**src/rtl/jt900h_memseq.sv**
```systemverilog
// rtl/jt900h_memseq.sv - splits byte/word/long CPU accesses into 16-bit bus pieces
// Handles odd alignment, 24-bit address wrap, read assembly and optional per-piece timeout.
module jt900h_memseq #(
    parameter int MAXWAIT = 0
) (
    input  logic        clk,
    input  logic        rst,
    input  logic        cen,
    input  logic        req,
    input  logic        req_we,
    input  logic [1:0]  req_size,
    input  logic [23:0] req_addr,
    input  logic [31:0] req_wdata,
    output logic        busy,
    output logic        done,
    output logic        err,
    output logic [31:0] rdata,
    output logic        bus_cs,
    output logic        bus_we,
    output logic [23:0] bus_addr,
    output logic [1:0]  bus_dsn,
    output logic [15:0] bus_dout,
    input  logic [15:0] bus_din,
    input  logic        bus_ok
);

    typedef enum logic [1:0] {IDLE, ACCESS, DONE} state_t;

    localparam logic [15:0] WAIT_LIM = (MAXWAIT > 0) ? 16'(MAXWAIT - 1) : 16'd0;

    state_t      state_q, state_d;
    logic        we_q, we_d;
    logic [1:0]  size_q, size_d;
    logic [23:0] addr_q, addr_d;
    logic [31:0] wdata_q, wdata_d;
    logic [31:0] rdata_q, rdata_d;
    logic [1:0]  idx_q, idx_d;
    logic        err_q, err_d;
    logic [15:0] wait_q, wait_d;

    logic [1:0]  npieces, off;
    logic        is_byte, last, timeout, active;
    logic [23:0] piece_addr;
    logic [1:0]  piece_dsn;
    logic [15:0] wb, piece_dout, din_eff, rins_lane;
    logic [7:0]  rb;
    logic [31:0] rins;

    // Piece table: off is both the address offset from A and the rdata/wdata byte position
    always_comb begin
        npieces = 2'd1;
        off     = 2'd0;
        is_byte = 1'b1;
        if (size_q == 2'd1) begin
            if (addr_q[0]) begin
                npieces = 2'd2;
                off     = idx_q;
            end else begin
                is_byte = 1'b0;
            end
        end else if (size_q != 2'd0) begin
            if (addr_q[0]) begin
                npieces = 2'd3;
                case (idx_q)
                    2'd0:    off = 2'd0;
                    2'd1:    begin off = 2'd1; is_byte = 1'b0; end
                    default: off = 2'd3;
                endcase
            end else begin
                npieces = 2'd2;
                is_byte = 1'b0;
                off     = {idx_q[0], 1'b0};
            end
        end
    end

    always_comb begin
        case (off)
            2'd0:    wb = wdata_q[15:0];
            2'd1:    wb = wdata_q[23:8];
            2'd2:    wb = wdata_q[31:16];
            default: wb = {8'h00, wdata_q[31:24]};
        endcase
    end

    assign active     = (state_q == ACCESS);
    assign last       = (idx_q == npieces - 2'd1);
    assign piece_addr = addr_q + {22'd0, off};
    assign piece_dsn  = is_byte ? (piece_addr[0] ? 2'b01 : 2'b10) : 2'b00;
    assign piece_dout = is_byte ? {wb[7:0], wb[7:0]} : wb;
    assign timeout    = (MAXWAIT > 0) && !bus_ok && (wait_q == WAIT_LIM);
    assign din_eff    = bus_ok ? bus_din : 16'h0000;
    assign rb         = piece_addr[0] ? din_eff[15:8] : din_eff[7:0];
    assign rins_lane  = is_byte ? {8'h00, rb} : din_eff;
    assign rins       = {16'h0000, rins_lane} << {off, 3'b000};

    always_comb begin
        state_d = state_q;
        we_d    = we_q;
        size_d  = size_q;
        addr_d  = addr_q;
        wdata_d = wdata_q;
        rdata_d = rdata_q;
        idx_d   = idx_q;
        err_d   = err_q;
        wait_d  = wait_q;
        case (state_q)
            IDLE: if (req) begin
                we_d    = req_we;
                size_d  = req_size;
                addr_d  = req_addr;
                wdata_d = req_wdata;
                rdata_d = 32'h0;
                idx_d   = 2'd0;
                err_d   = 1'b0;
                wait_d  = 16'd0;
                state_d = ACCESS;
            end
            ACCESS: begin
                if (bus_ok || timeout) begin
                    if (!we_q) rdata_d = rdata_q | rins;
                    err_d  = err_q | timeout;
                    wait_d = 16'd0;
                    if (last) state_d = DONE;
                    else      idx_d   = idx_q + 2'd1;
                end else if (MAXWAIT > 0) begin
                    wait_d = wait_q + 16'd1;
                end
            end
            default: state_d = IDLE;
        endcase
    end

    always_ff @(posedge clk or posedge rst) begin
        if (rst) begin
            state_q <= IDLE;
            we_q    <= 1'b0;
            size_q  <= 2'd0;
            addr_q  <= 24'h0;
            wdata_q <= 32'h0;
            rdata_q <= 32'h0;
            idx_q   <= 2'd0;
            err_q   <= 1'b0;
            wait_q  <= 16'd0;
        end else if (cen) begin
            state_q <= state_d;
            we_q    <= we_d;
            size_q  <= size_d;
            addr_q  <= addr_d;
            wdata_q <= wdata_d;
            rdata_q <= rdata_d;
            idx_q   <= idx_d;
            err_q   <= err_d;
            wait_q  <= wait_d;
        end
    end

    // Bus outputs are gated by state so reset idles the bus without waiting for a clock
    assign busy     = active;
    assign done     = (state_q == DONE);
    assign err      = done && err_q;
    assign rdata    = rdata_q;
    assign bus_cs   = active;
    assign bus_we   = active && we_q;
    assign bus_addr = active ? piece_addr : 24'h0;
    assign bus_dsn  = active ? piece_dsn : 2'b11;
    assign bus_dout = active ? piece_dout : 16'h0;

endmodule

```
**config.mk**
```make
export PLATFORM = ihp-sg13g2
export DESIGN_NAME = jt900h_memseq
export DESIGN_NICKNAME = d
export VERILOG_FILES = /design/src/rtl/jt900h_memseq.sv
export SDC_FILE = /design/constraint.sdc
export NUM_CORES = 1
export LEC_CHECK = 0
export BUFFER_PORTS_ARGS = -buffer_cell sg13g2_buf_2
export CAP_MARGIN = 20
export CORE_UTILIZATION = 35
export DETAILED_ROUTE_END_ITERATION = 10
export MAX_ROUTING_LAYER = Metal4
export PLACE_DENSITY = 0.56
export REMOVE_ABC_BUFFERS = 1
export SYNTH_ARGS = -nofsm -noshare
export SYNTH_HDL_FRONTEND = slang
export SYNTH_SLANG_ARGS = --single-unit
export TNS_END_PERCENT = 30
```
**constraint.sdc**
```tcl
create_clock -name clk -period 5.8 [get_ports clk]
set_input_delay 1.16 -clock clk [delete_from_list [all_inputs] [get_ports clk]]
set_output_delay 1.16 -clock clk [all_outputs]
set_load 0.02 [all_outputs]
```
# Yosys cells after proc, flatten, opt, wreduce, memory -nomap -nowiden

Cells that the tools add are included.

Bits in registers: 95
Input bits: 80
Output and inout port bits: 79
Word-level logic and storage cells: 70

Add/subtract/negate cells: 3
Equality and inequality tests: 12
Shift operators: 1
Muxes and demuxes: 36
Bitwise gates (word level): 1
Reduce and logical (&&, ||, !) cells: 10

Operators by type and width:

| cell                | number |
|---|---|
| $mux 32             | 3 |
| $mux 16             | 4 |
| $pmux 32 s2         | 1 |
| $pmux 16 s3         | 1 |
| $mux 2              | 16 |
| $or 32x32->32       | 1 |
| $shl 16x5->32       | 1 |
| $add 24x2->24       | 1 |
| $mux 24             | 1 |
| $pmux 2 s2          | 3 |
| $ne 2x2->1 const B  | 5 |
| $reduce_and 5->1    | 2 |
| $eq 2x1->1 const B  | 4 |
| $mux 8              | 1 |
| $logic_not 2->1     | 3 |
| $mux 1              | 6 |
| $eq 2x2->1 const B  | 2 |
| $reduce_and 4->1    | 1 |
| $reduce_bool 2->1   | 2 |
| $reduce_and 3->1    | 1 |
| $add 2x1->2 const B | 1 |
| $eq 2x2->1          | 1 |
| $sub 2x1->2 const B | 1 |
| $logic_and 1x1->1   | 1 |

# Logic depth before layout (Yosys ltp)

Gate-level depths: netlist of the first run.

Depth after elaboration: 13
Mapped depth: 8
Mapped depth without buffers: 6

# Least setup slack after synthesis of the first run

No wires, ideal clock.

Path type: reg2out
Start: reg addr_q[6]
End: out bus_addr[18]
Data arrival time: 1.104 ns
Required time: 4.640 ns
Setup slack: 3.536 ns
Cell stages (with the launch flop): 8
Path buffers: 2
Cell sequence: dfrbpq_1 > nand4_1 > buf_4 > nor4_2 > o21ai_1 > buf_4 > or3_1 > a21oi_1

Word-level cells in the longest chain between the ends: 2

RTL lines:

| item                   | RTL line | RTL |
|---|---|---|
| from (decl)            | 34       | `logic [23:0] addr_q, addr_d;` |
| from (signal assigned) | 149      | `addr_q <= addr_d;` |
| $add 24x2->24          | 88       | `assign piece_addr = addr_q + {22'd0, off};` |
| $mux 24                | 165      | `assign bus_addr = active ? piece_addr : 24'h0;` |
| to (decl)              | 20       | `output logic [23:0] bus_addr,` |

No other way between the ends.

# Final worst setup path of the first run

Ends and elaborated chain as after synthesis.

==> impl_metrics.yaml, run 1 <==
cts:
  cts_resized: 0
  cts_hold_buf: 0
  root_buffer: "buf_8"
  clk_pin_slew_worst_paths_ns: 0.03
  cts_setup_buffers: 0
  cts.path.max_buffers: 2
  htreeDepth: 4
  cts_tree: "built"
  clock-sinks: 95
  cts_made_buffers: 17
  insertion_delay_ns: 0.30
timing:
  fmax_mhz: 329.2
  finalHoldViolCount: 0
  worst_slew_pin_slew_ns: 0.5394
  slew_headroom: 0.7849
  period_share: 0.5238
  fanout_violations: 1
  setup_viol: 0
  rsz0062_at_grt: "false"
  finalSetupTns_ns: 0
  slew_viol_final: 0
  period_needed_ns: 3.038
  fin_skew_ns: 0.002755
routing:
  vias: 4525
  wl_metal4_um: 143
  wl_um: 22670
  drc: 0
  wl_metal2_um: 11600
  firstDrtPassIters: 4
  vias_per_cell: 6.182
  wl_metal3_um: 10920
  wire_per_inst_um: 30.97
  ant_nets: 0
  drt_iter0_drc: 227
global_route:
  grt_max_degree: 17
  gr-total-overflow: 0
  grt_use_total: 0.1045
  grt_pass1_wl_um: 33960
  grt_pass1_vias: 4837
  antenna_found_initial: 0
synth:
  synthFlopType: "dfrbpq_1"
  synth.area.top_cells: "dfrbpq_1, mux2_1, o21ai_1"
  syn-cell-area_mm2: 0.009495
  synthesis.instances: 543
  syn_area_per_cell_um2: 17.49
  synth_cell_types: 37
  yosysSeqAreaShare: 0.4902
  yosysTopAreaCellShare: 0.4902
  synth_top_area_cell: "dfrbpq_1"
  yosysWarnings: 1
  ys_ff_latch: 95
die:
  pin_count: 159
  fp.dieH_um: 199.7
  taps: 0
  die_width_um: 199.7
  start_util: 0.3558
  rows: 43
  core-area_mm2: 0.02668
  dieArea_mm2: 0.03988
job:
  drv_cap: 0
finish:
  diodes: 0
  final_common_cell: "buf_2"
  nNetsFinal: 813
  drive_above_1_share: 0.2596
  layout_common_cells: "buf_2, dfrbpq_1, o21ai_1"
  area.growth.synth_to_final_pct: 22.74
power:
  power_per_cell_area_mw_per_mm2: 288.3
  power_leakage_nw: 1007
  power_mw: 3.360
  peakVddDrop_mv: 3.864
place:
  port_buffers: 157
  dp_hpwl_um: 17940
  place.gp.congestion: 0.6741
worst_setup_path:
  end_kind: "output port"
  cp-start-kind: "flip-flop"
  crit_path_max_fanout: 8
  worstSetupPathType: "flip-flop to output port"
  required_ns: 4.64
  cp.arrival_ns: 1.88
min_path:
  hold_path_class: "flip-flop to flip-flop"
status:
  outcome: "complete, but fails checks"
  violations: "max-fanout violations"
registers in the layout, summed over array words and instances, names as in the netlist:
name,flops
state_q,2
wdata_q,32
size_q,2
idx_q,2
addr_q,24
rdata,32
we_q,1
worst paths after layout:
path	slack, ns	depth (start not counted)	from	endpoint
max reg2reg	4.08	6	state_q[1]	addr_q[7]
min reg2reg	0.28	2	rdata[27]	rdata[27]
max in group asynchronous	3.73	6	rst	wdata_q[12]
min	0.28	2	rdata[27]	rdata[27]
max	2.76	7	addr_q[6]	bus_addr[18]
min in group asynchronous	1.09	2	rst	addr_q[16]
synthesized netlist by cell type (2+ instances only):
library cell   n
nand2b_1       7
or3_1          9
a22oi_1       27
mux2_1        71
or2_1          4
nor3_2         4
xnor2_1        3
nor4_2         3
nor2_1        20
a21oi_1       32
or3_2          2
xor2_1         3
buf_1         15
nand2_2        2
nand2_1       64
buf_8          2
nand3_1       15
and2_1        10
dfrbpq_1      95
buf_2         13
nor3_1         2
o21ai_1       78
buf_4          9
nor2b_1        4
and3_1         4
or4_1          7
inv_1         19
nand4_1        7
a21o_1         4
routing by layer:
metal | track usage | share of wire
Metal3 | 0.1287 | 0.48
Metal2 | 0.1782 | 0.51
Metal5 | - | 0
Metal4 | 0 | 0.0063
final cells by class:
type / instances / area [um2]
inverters: 20 / 110.7
clock inverters: 1 / 5.443
tie cells: 1 / 7.258
fillers: 1628 / 15030
repair buffers: 210 / 1809
multi-input cells: 388 / 4318
clock buffers: 17 / 749.3
flip-flops and latches: 95 / 4654
cells by family after synthesis:
group | Yosys count | synth area share
AOI/OAI and AO/OA | 143 | 0.1444
xor gates and xnor gates | 6 | 0.009174
buffers and inverters | 59 | 0.05428
DFF | 95 | 0.4902
muxes | 72 | 0.1378
other | 1 | 0.0007645
and+or+nand+nor | 167 | 0.1634
stage by stage:
| stage | area (um2) | setup WS (ns) | hold WS [ns] | cells | utilization |
|---|---|---|---|---|---|
| after floorplan | 9090 | 0.8238 | 0.2995 | 504 | - |
| final | 11650 | 2.762 | 0.2821 | 732 | 0.4368 |
| after CTS | 11650 | 2.721 | 0.2863 | 732 | 0.4368 |
| after detailed placement | 10900 | 2.889 | 0.2750 | 714 | 0.4085 |
| after global routing | 11650 | 2.513 | 0.3109 | 732 | 0.4368 |
| after global placement | 10900 | 2.970 | 0.2723 | 714 | 0.4085 |
where the power goes:
part | switching [mW] | internal [mW]
logic | 0.761 | 0.531
clock network | 0.199 | 0.414
registers | 0.151 | 1.30
total | 1.11 | 2.25
critical path: stages (launching register included):
cell,delay (ns)
dfrbpq_1,0.23
nand4_1,0.30
nor4_2,0.38
o21ai_1,0.15
buf_1,0.17
or3_1,0.16
a21oi_1,0.08
buf_2,0.11
No activity file was read; power rests on OpenSTA's default activity.
==> run 2, diff against run 1 <==
ABC_AREA = 1   (was unset)
PLACE_DENSITY = 0.59   (was 0.56)
clock period = 2.77 ns   (was 5.8 ns; I/O delays follow)
==> run 2 against run 1 <==
The flow still finishes with violations (max-fanout violations). Utilization rose by 1.8 points. Sequential cell count stayed put. Design area down 0.34%. Clock skew is 0.0031 ns higher. First-iteration DRC count is 56% higher. Setup slack worse by 2.7 ns. Die area decreased by 3.5%. Final cell count increased by 12%. Synthesized cell count increased by 11%. Via count is 5.9% higher. Highest routed layer unchanged.
==> impl_metrics.yaml, run 2 <==
timing:
  fanout_violations: 1
  rsz0062_at_grt: "true"
  slew_viol_final: 0
  setup_viol: 0
  worst_slew_pin_slew_ns: 0.4976
  finalHoldViolCount: 0
  slew_headroom: 0.8016
  fmax_mhz: 365.3
  fin_skew_ns: 0.005865
  period_needed_ns: 2.737
  period_share: 0.9883
  finalWorstSetupSlack_ns: 0.03252
routing:
  vias_per_cell: 5.865
  drt_iter0_drc: 355
  wl_um: 22830
  vias: 4792
  ant_nets: 0
  drc: 0
  firstDrtPassIters: 4
  wire_per_inst_um: 27.94
cts:
  cts.path.max_buffers: 2
  cts_hold_buf: 0
  clk_pin_slew_worst_paths_ns: 0.03
  cts_tree: "built"
  cts_made_buffers: 17
  clock-sinks: 95
  htreeDepth: 4
  root_buffer: "buf_8"
  insertion_delay_ns: 0.30
finish:
  nNetsFinal: 898
  drive_above_1_share: 0.2485
  final_common_cell: "buf_2"
  area.growth.synth_to_final_pct: 27.69
  layout_common_cells: "buf_2, nor2_1, dfrbpq_1"
  instances_no_fill: 817
  fin_util: 0.4549
  diodes: 0
worst_setup_path:
  crit_chain: "nand2_2 > inv_2 > nand2_2 > o21ai_1 > a21oi_2 > nor3_2 > nand4_1 > nor3_2 > nand4_1 > buf_2 > nor3_2 > nand3_1 > buf_1 > buf_2 > nor2_2 > nor2_1 > nor3_1 > buf_2"
  cpMaxStageDelayCell: "dfrbpq_2"
  rr_worst_depth: 8
  r2r-start: "state_q[0]"
  crit_path_max_incr_delay_ns: 0.21
  cp-start-kind: "flip-flop"
  end_kind: "output port"
  reg2reg_slack_ns: 0.83
  worstSetupPathType: "flip-flop to output port"
  crit_path_max_fanout: 4
  required_ns: 2.22
  cp.arrival_ns: 2.18
  reg2reg_to: "addr_q[18]"
power:
  power_leakage_nw: 933.3
  power_per_cell_area_mw_per_mm2: 618.8
  peakVddDrop_mv: 4.089
die:
  fp.dieH_um: 196.2
  die_width_um: 196.2
  pin_count: 159
  taps: 0
  core-area_mm2: 0.02553
  dieArea_mm2: 0.03850
  start_util: 0.3563
  rows: 42
place:
  place.gp.congestion: 0.6824
  port_buffers: 157
  post-place-cells: 784
  place_ws_ns: -0.009988
  dp_hpwl_um: 18300
global_route:
  gr-total-overflow: 0
  antenna_found_initial: 0
  grt_max_degree: 17
  grt_use_total: 0.1102
  grt_pass1_vias: 4938
  grt_pass1_wl_um: 34320
min_path:
  worstHoldStart: "rdata[19]"
  hold_path_class: "flip-flop to flip-flop"
  hold_end: "rdata[19]"
  hold_depth: 2
job:
  drv_cap: 0
synth:
  yosys.cell_count.top_type: "nor2_1"
  ys_ff_latch: 95
  yosysWarnings: 1
  yosysTopAreaCellShare: 0.5117
  yosysSeqAreaShare: 0.5117
  syn_area_per_cell_um2: 15.13
  synthFlopType: "dfrbpq_1"
  yosys-top-cells-count: "nor2_1, dfrbpq_1, a21oi_1"
  synth_cell_types: 27
  syn-cell-area_mm2: 0.009096
  synthesis.instances: 601
  synth.area.top_cells: "dfrbpq_1, nor2_1, a21oi_1"
  synth_top_area_cell: "dfrbpq_1"
status:
  violations: "max-fanout violations"
  outcome: "complete, but fails checks"
-- run 2: final cells by class --
type / count / area (um2)
fill: 1586 / 13910
sequential: 95 / 4659
multi-input combinational: 416 / 3903
timing repair buffer: 230 / 1972
clock buffer: 17 / 749.3
inverter: 57 / 317.5
tie: 1 / 7.258
clock inverter: 1 / 5.443
-- run 2: worst max path at each step --
stage              start           end  slack [ns]
2_1_floorplan        req      rdata[0]       -0.64
3_3_place_gp   size_q[1]  bus_addr[23]        0.14
3_5_place_dp   size_q[1]  bus_addr[23]       -0.01
4_1_cts        addr_q[0]  bus_addr[23]       -0.18
5_1_grt        addr_q[0]  bus_addr[23]       -0.23
6_report       addr_q[0]  bus_addr[20]        0.03
-- run 2: through the flow --
step           hold WS (ns)  total power, mW  instance area, um2    TNS, ns
2_1_floorplan        0.2692            4.727                8831     -20.36
5_1_grt              0.2976            7.633               11610     -1.108
3_3_place_gp         0.2705            5.802               10680          0
6_report             0.2816            7.187               11610          0
3_5_place_dp         0.2787            5.875               10680  -0.009988
4_1_cts              0.2868            7.205               11530    -0.6393
-- run 2: kinds of logic after synthesis --
| group | after synthesis | share of synthesized area |
|---|---|---|
| simple gates | 255 | 0.2242 |
| flops | 95 | 0.5117 |
| buf+inv | 89 | 0.06364 |
| xor+xnor | 2 | 0.003192 |
| other cells | 1 | 0.0007980 |
| compound gates | 128 | 0.1346 |
| mux | 31 | 0.06184 |
-- run 2: per-layer routing --
metal	vias to the layer above	wire, um	track usage	part of all wire
Metal1	2495	-	-	-
Metal2	2186	12180	0.2048	0.53
Metal3	111	9903	0.1217	0.43
Metal4	0	741	0.0008065	0.032
Metal5	-	0	-	0
-- run 2: where the power goes --
part | total, mW | internal, mW | switching, mW
Combinational | 3.01 | 1.13 | 1.88
Sequential | 2.90 | 2.66 | 0.243
Clock | 1.27 | 0.865 | 0.405
Total | 7.19 | 4.66 | 2.53
-- run 2: worst max-delay path, delay by kind of cell, from the launching register on --
family,cells,cell delay (ns)
compound gates,2,0.18
simple gates,11,1.02
flops,1,0.21
buf+inv,5,0.46
-- run 2: repair_timing --
item,CTS,global route
setup endpoints to repair,7,11
setup buffers,10,5
resized for setup,5,12
pin swaps,12,14
==> run 3, diff against run 2 <==
PLACE_DENSITY = 0.57   (was 0.59)
clock period = 2.6 ns   (was 2.77 ns; I/O delays follow)
==> run 3 against run 2 <==
The flow finishes with violations (max-fanout violations, negative setup slack). Design area is 3.3% higher. Via count is 1.4% higher. Register-to-register slack worse by 0.07 ns. Clock-buffer cell count stayed put. Sequential cell count stayed put. Utilization is 1.5 points higher. Setup slack worse by 0.18 ns. Critical path depth stayed put. Sequential power is 7% higher. Power is 9.5% higher. Critical path type unchanged. Largest power group unchanged.
==> impl_metrics.yaml, run 3 (synthesized netlist as in run 2, its figures left out) <==
status:
  outcome: "complete, but fails checks"
  violations: "max-fanout violations, negative setup slack"
routing:
  drc: 0
  vias: 4861
  wl_metal3_um: 10060
  ant_nets: 0
  wire_per_inst_um: 27.00
  drt_iter0_drc: 237
  vias_per_cell: 5.726
  firstDrtPassIters: 4
  wl_metal2_um: 12310
  wl_um: 22930
  wl_metal4_um: 556
place:
  placed_area_mm2: 0.01070
  port_buffers: 157
  dp_hpwl_um: 18080
  place.gp.congestion: 0.6678
worst_setup_path:
  crit_buf_inv: 5
  crit_path_max_incr_delay_ns: 0.22
  cp.arrival_ns: 2.22
  crit_chain: "nand2_2 > inv_2 > nand2_2 > o21ai_1 > a21oi_2 > nor3_2 > nand4_1 > nor3_2 > nand4_1 > buf_2 > nor3_2 > nand3_1 > buf_2 > buf_1 > nor2_2 > nor2_1 > nor3_2 > buf_2"
  end_kind: "output port"
  required_ns: 2.08
  crit_family: "simple AND/OR/NAND/NOR gates"
  worstSetupPathType: "flip-flop to output port"
  crit_path_max_fanout: 4
  cpMaxStageDelayCell: "dfrbpq_2"
  cp-start-kind: "flip-flop"
  crit_path_frequent_cell: "nor3_2"
timing:
  finalWorstSetupSlack_ns: -0.1445
  finalHoldViolCount: 0
  rsz0062_at_grt: "true"
  setup_viol: 8
  period_share: 1.056
  slew_viol_final: 0
  slew_headroom: 0.7991
  worst_slew_pin_slew_ns: 0.5037
  fin_skew_ns: 0.002760
  fmax_mhz: 364.4
  fanout_violations: 1
  period_needed_ns: 2.745
die:
  core-area_mm2: 0.02553
  pin_count: 159
  fp.dieH_um: 196.2
  taps: 0
  die_width_um: 196.2
  dieArea_mm2: 0.03850
  rows: 42
  start_util: 0.3563
power:
  peakVddDrop_mv: 20.12
  power_leakage_nw: 913.9
  power_per_cell_area_mw_per_mm2: 656.0
  power_mw: 7.871
min_path:
  hold_path_class: "flip-flop to flip-flop"
global_route:
  gr-total-overflow: 0
  grt_pass1_vias: 5223
  grt_max_degree: 17
  antenna_found_initial: 0
  grt_use_total: 0.1124
  grt_pass1_wl_um: 35340
finish:
  nNetsFinal: 930
  area.growth.synth_to_final_pct: 31.92
  layout_common_cells: "buf_2, nor2_1, dfrbpq_1"
  final_cell_area_mm2: 0.01200
  drive_above_1_share: 0.2697
  diodes: 0
  final_common_cell: "buf_2"
cts:
  clock-sinks: 95
  cts.path.max_buffers: 2
  cts_hold_buf: 0
  cts_tree: "built"
  root_buffer: "buf_8"
  cts_made_buffers: 17
  htreeDepth: 4
  clk_pin_slew_worst_paths_ns: 0.03
  insertion_delay_ns: 0.30
job:
  drv_cap: 0
[run 3: changes by cell type in the layout (fill, tap and decap cells not counted), moves of 2 or more]
| cell | previous run | this run |
|---|---|---|
| buf_1 | 71 | 89 |
| buf_2 | 158 | 164 |
| nor2_1 | 105 | 100 |
| nor2_2 | 10 | 15 |
| buf_4 | 0 | 4 |
| buf_8 | 2 | 6 |
| inv_1 | 56 | 53 |
| inv_2 | 1 | 4 |
| nand2_1 | 65 | 63 |
| nand2_2 | 3 | 5 |
[run 3: area by class of cell]
type | count | area [um2]
sequential | 95 | 4658
clock inverter | 1 | 5.443
multi-input combinational | 416 | 3946
fill | 1570 | 13530
tie | 1 | 7.258
inverter | 57 | 323.0
timing repair buffer | 262 | 2310
clock buffer | 17 | 749.3
[run 3: what timing repair did]
action	in CTS	in global routing
hold endpoints to repair	0	0
setup endpoints to repair	7	35
setup buffers	53	12
gates resized for setup	24	27
pin swaps	13	15
[run 3: through the flow]
stage | hold slack, ns | cells | utilization | setup TNS [ns] | setup WS [ns]
2_1_floorplan | 0.2692 | 569 | - | -25.89 | -0.7723
3_3_place_gp | 0.2744 | 787 | 0.4192 | 0 | 0.05986
3_5_place_dp | 0.2776 | 787 | 0.4192 | -0.07392 | -0.05707
4_1_cts | 0.2877 | 858 | 0.4681 | -1.877 | -0.2185
5_1_grt | 0.2979 | 849 | 0.4700 | -3.751 | -0.3312
6_report | 0.2831 | 849 | 0.4700 | -0.6840 | -0.1445
[run 3: worst paths after layout]
kind,from,end,slack (ns),cells after the start
max in group asynchronous,rst,wdata_q[11],1.46,4
max reg2reg,addr_q[0],rdata[1],0.76,16
min,rdata[24],rdata[24],0.28,2
max,addr_q[0],bus_addr[21],-0.14,18
min reg2reg,rdata[24],rdata[24],0.28,2
min in group asynchronous,rst,addr_q[1],0.59,2
[run 3: per-layer routing]
metal   vias up  global-route usage  part of all wire
Metal1     2568                   -                 -
Metal5        -                   -                 0
Metal4        0            0.003226             0.024
Metal2     2216              0.2026              0.54
Metal3       77              0.1271              0.44
[run 3: report_power, final]
part	total [mW]	internal, mW	switching (mW)
Sequential	3.09	2.83	0.261
Clock	1.35	0.921	0.430
Combinational	3.43	1.38	2.04
[run 3: worst reg2reg max path, delay by kind of cell, from the launching register on]
| kind | cells | stage delay, ns |
|---|---|---|
| AO/OA/AOI/OAI | 1 | 0.16 |
| buffers and inverters | 11 | 0.76 |
| AND/OR/NAND/NOR | 4 | 0.59 |
| flip-flops | 1 | 0.22 |
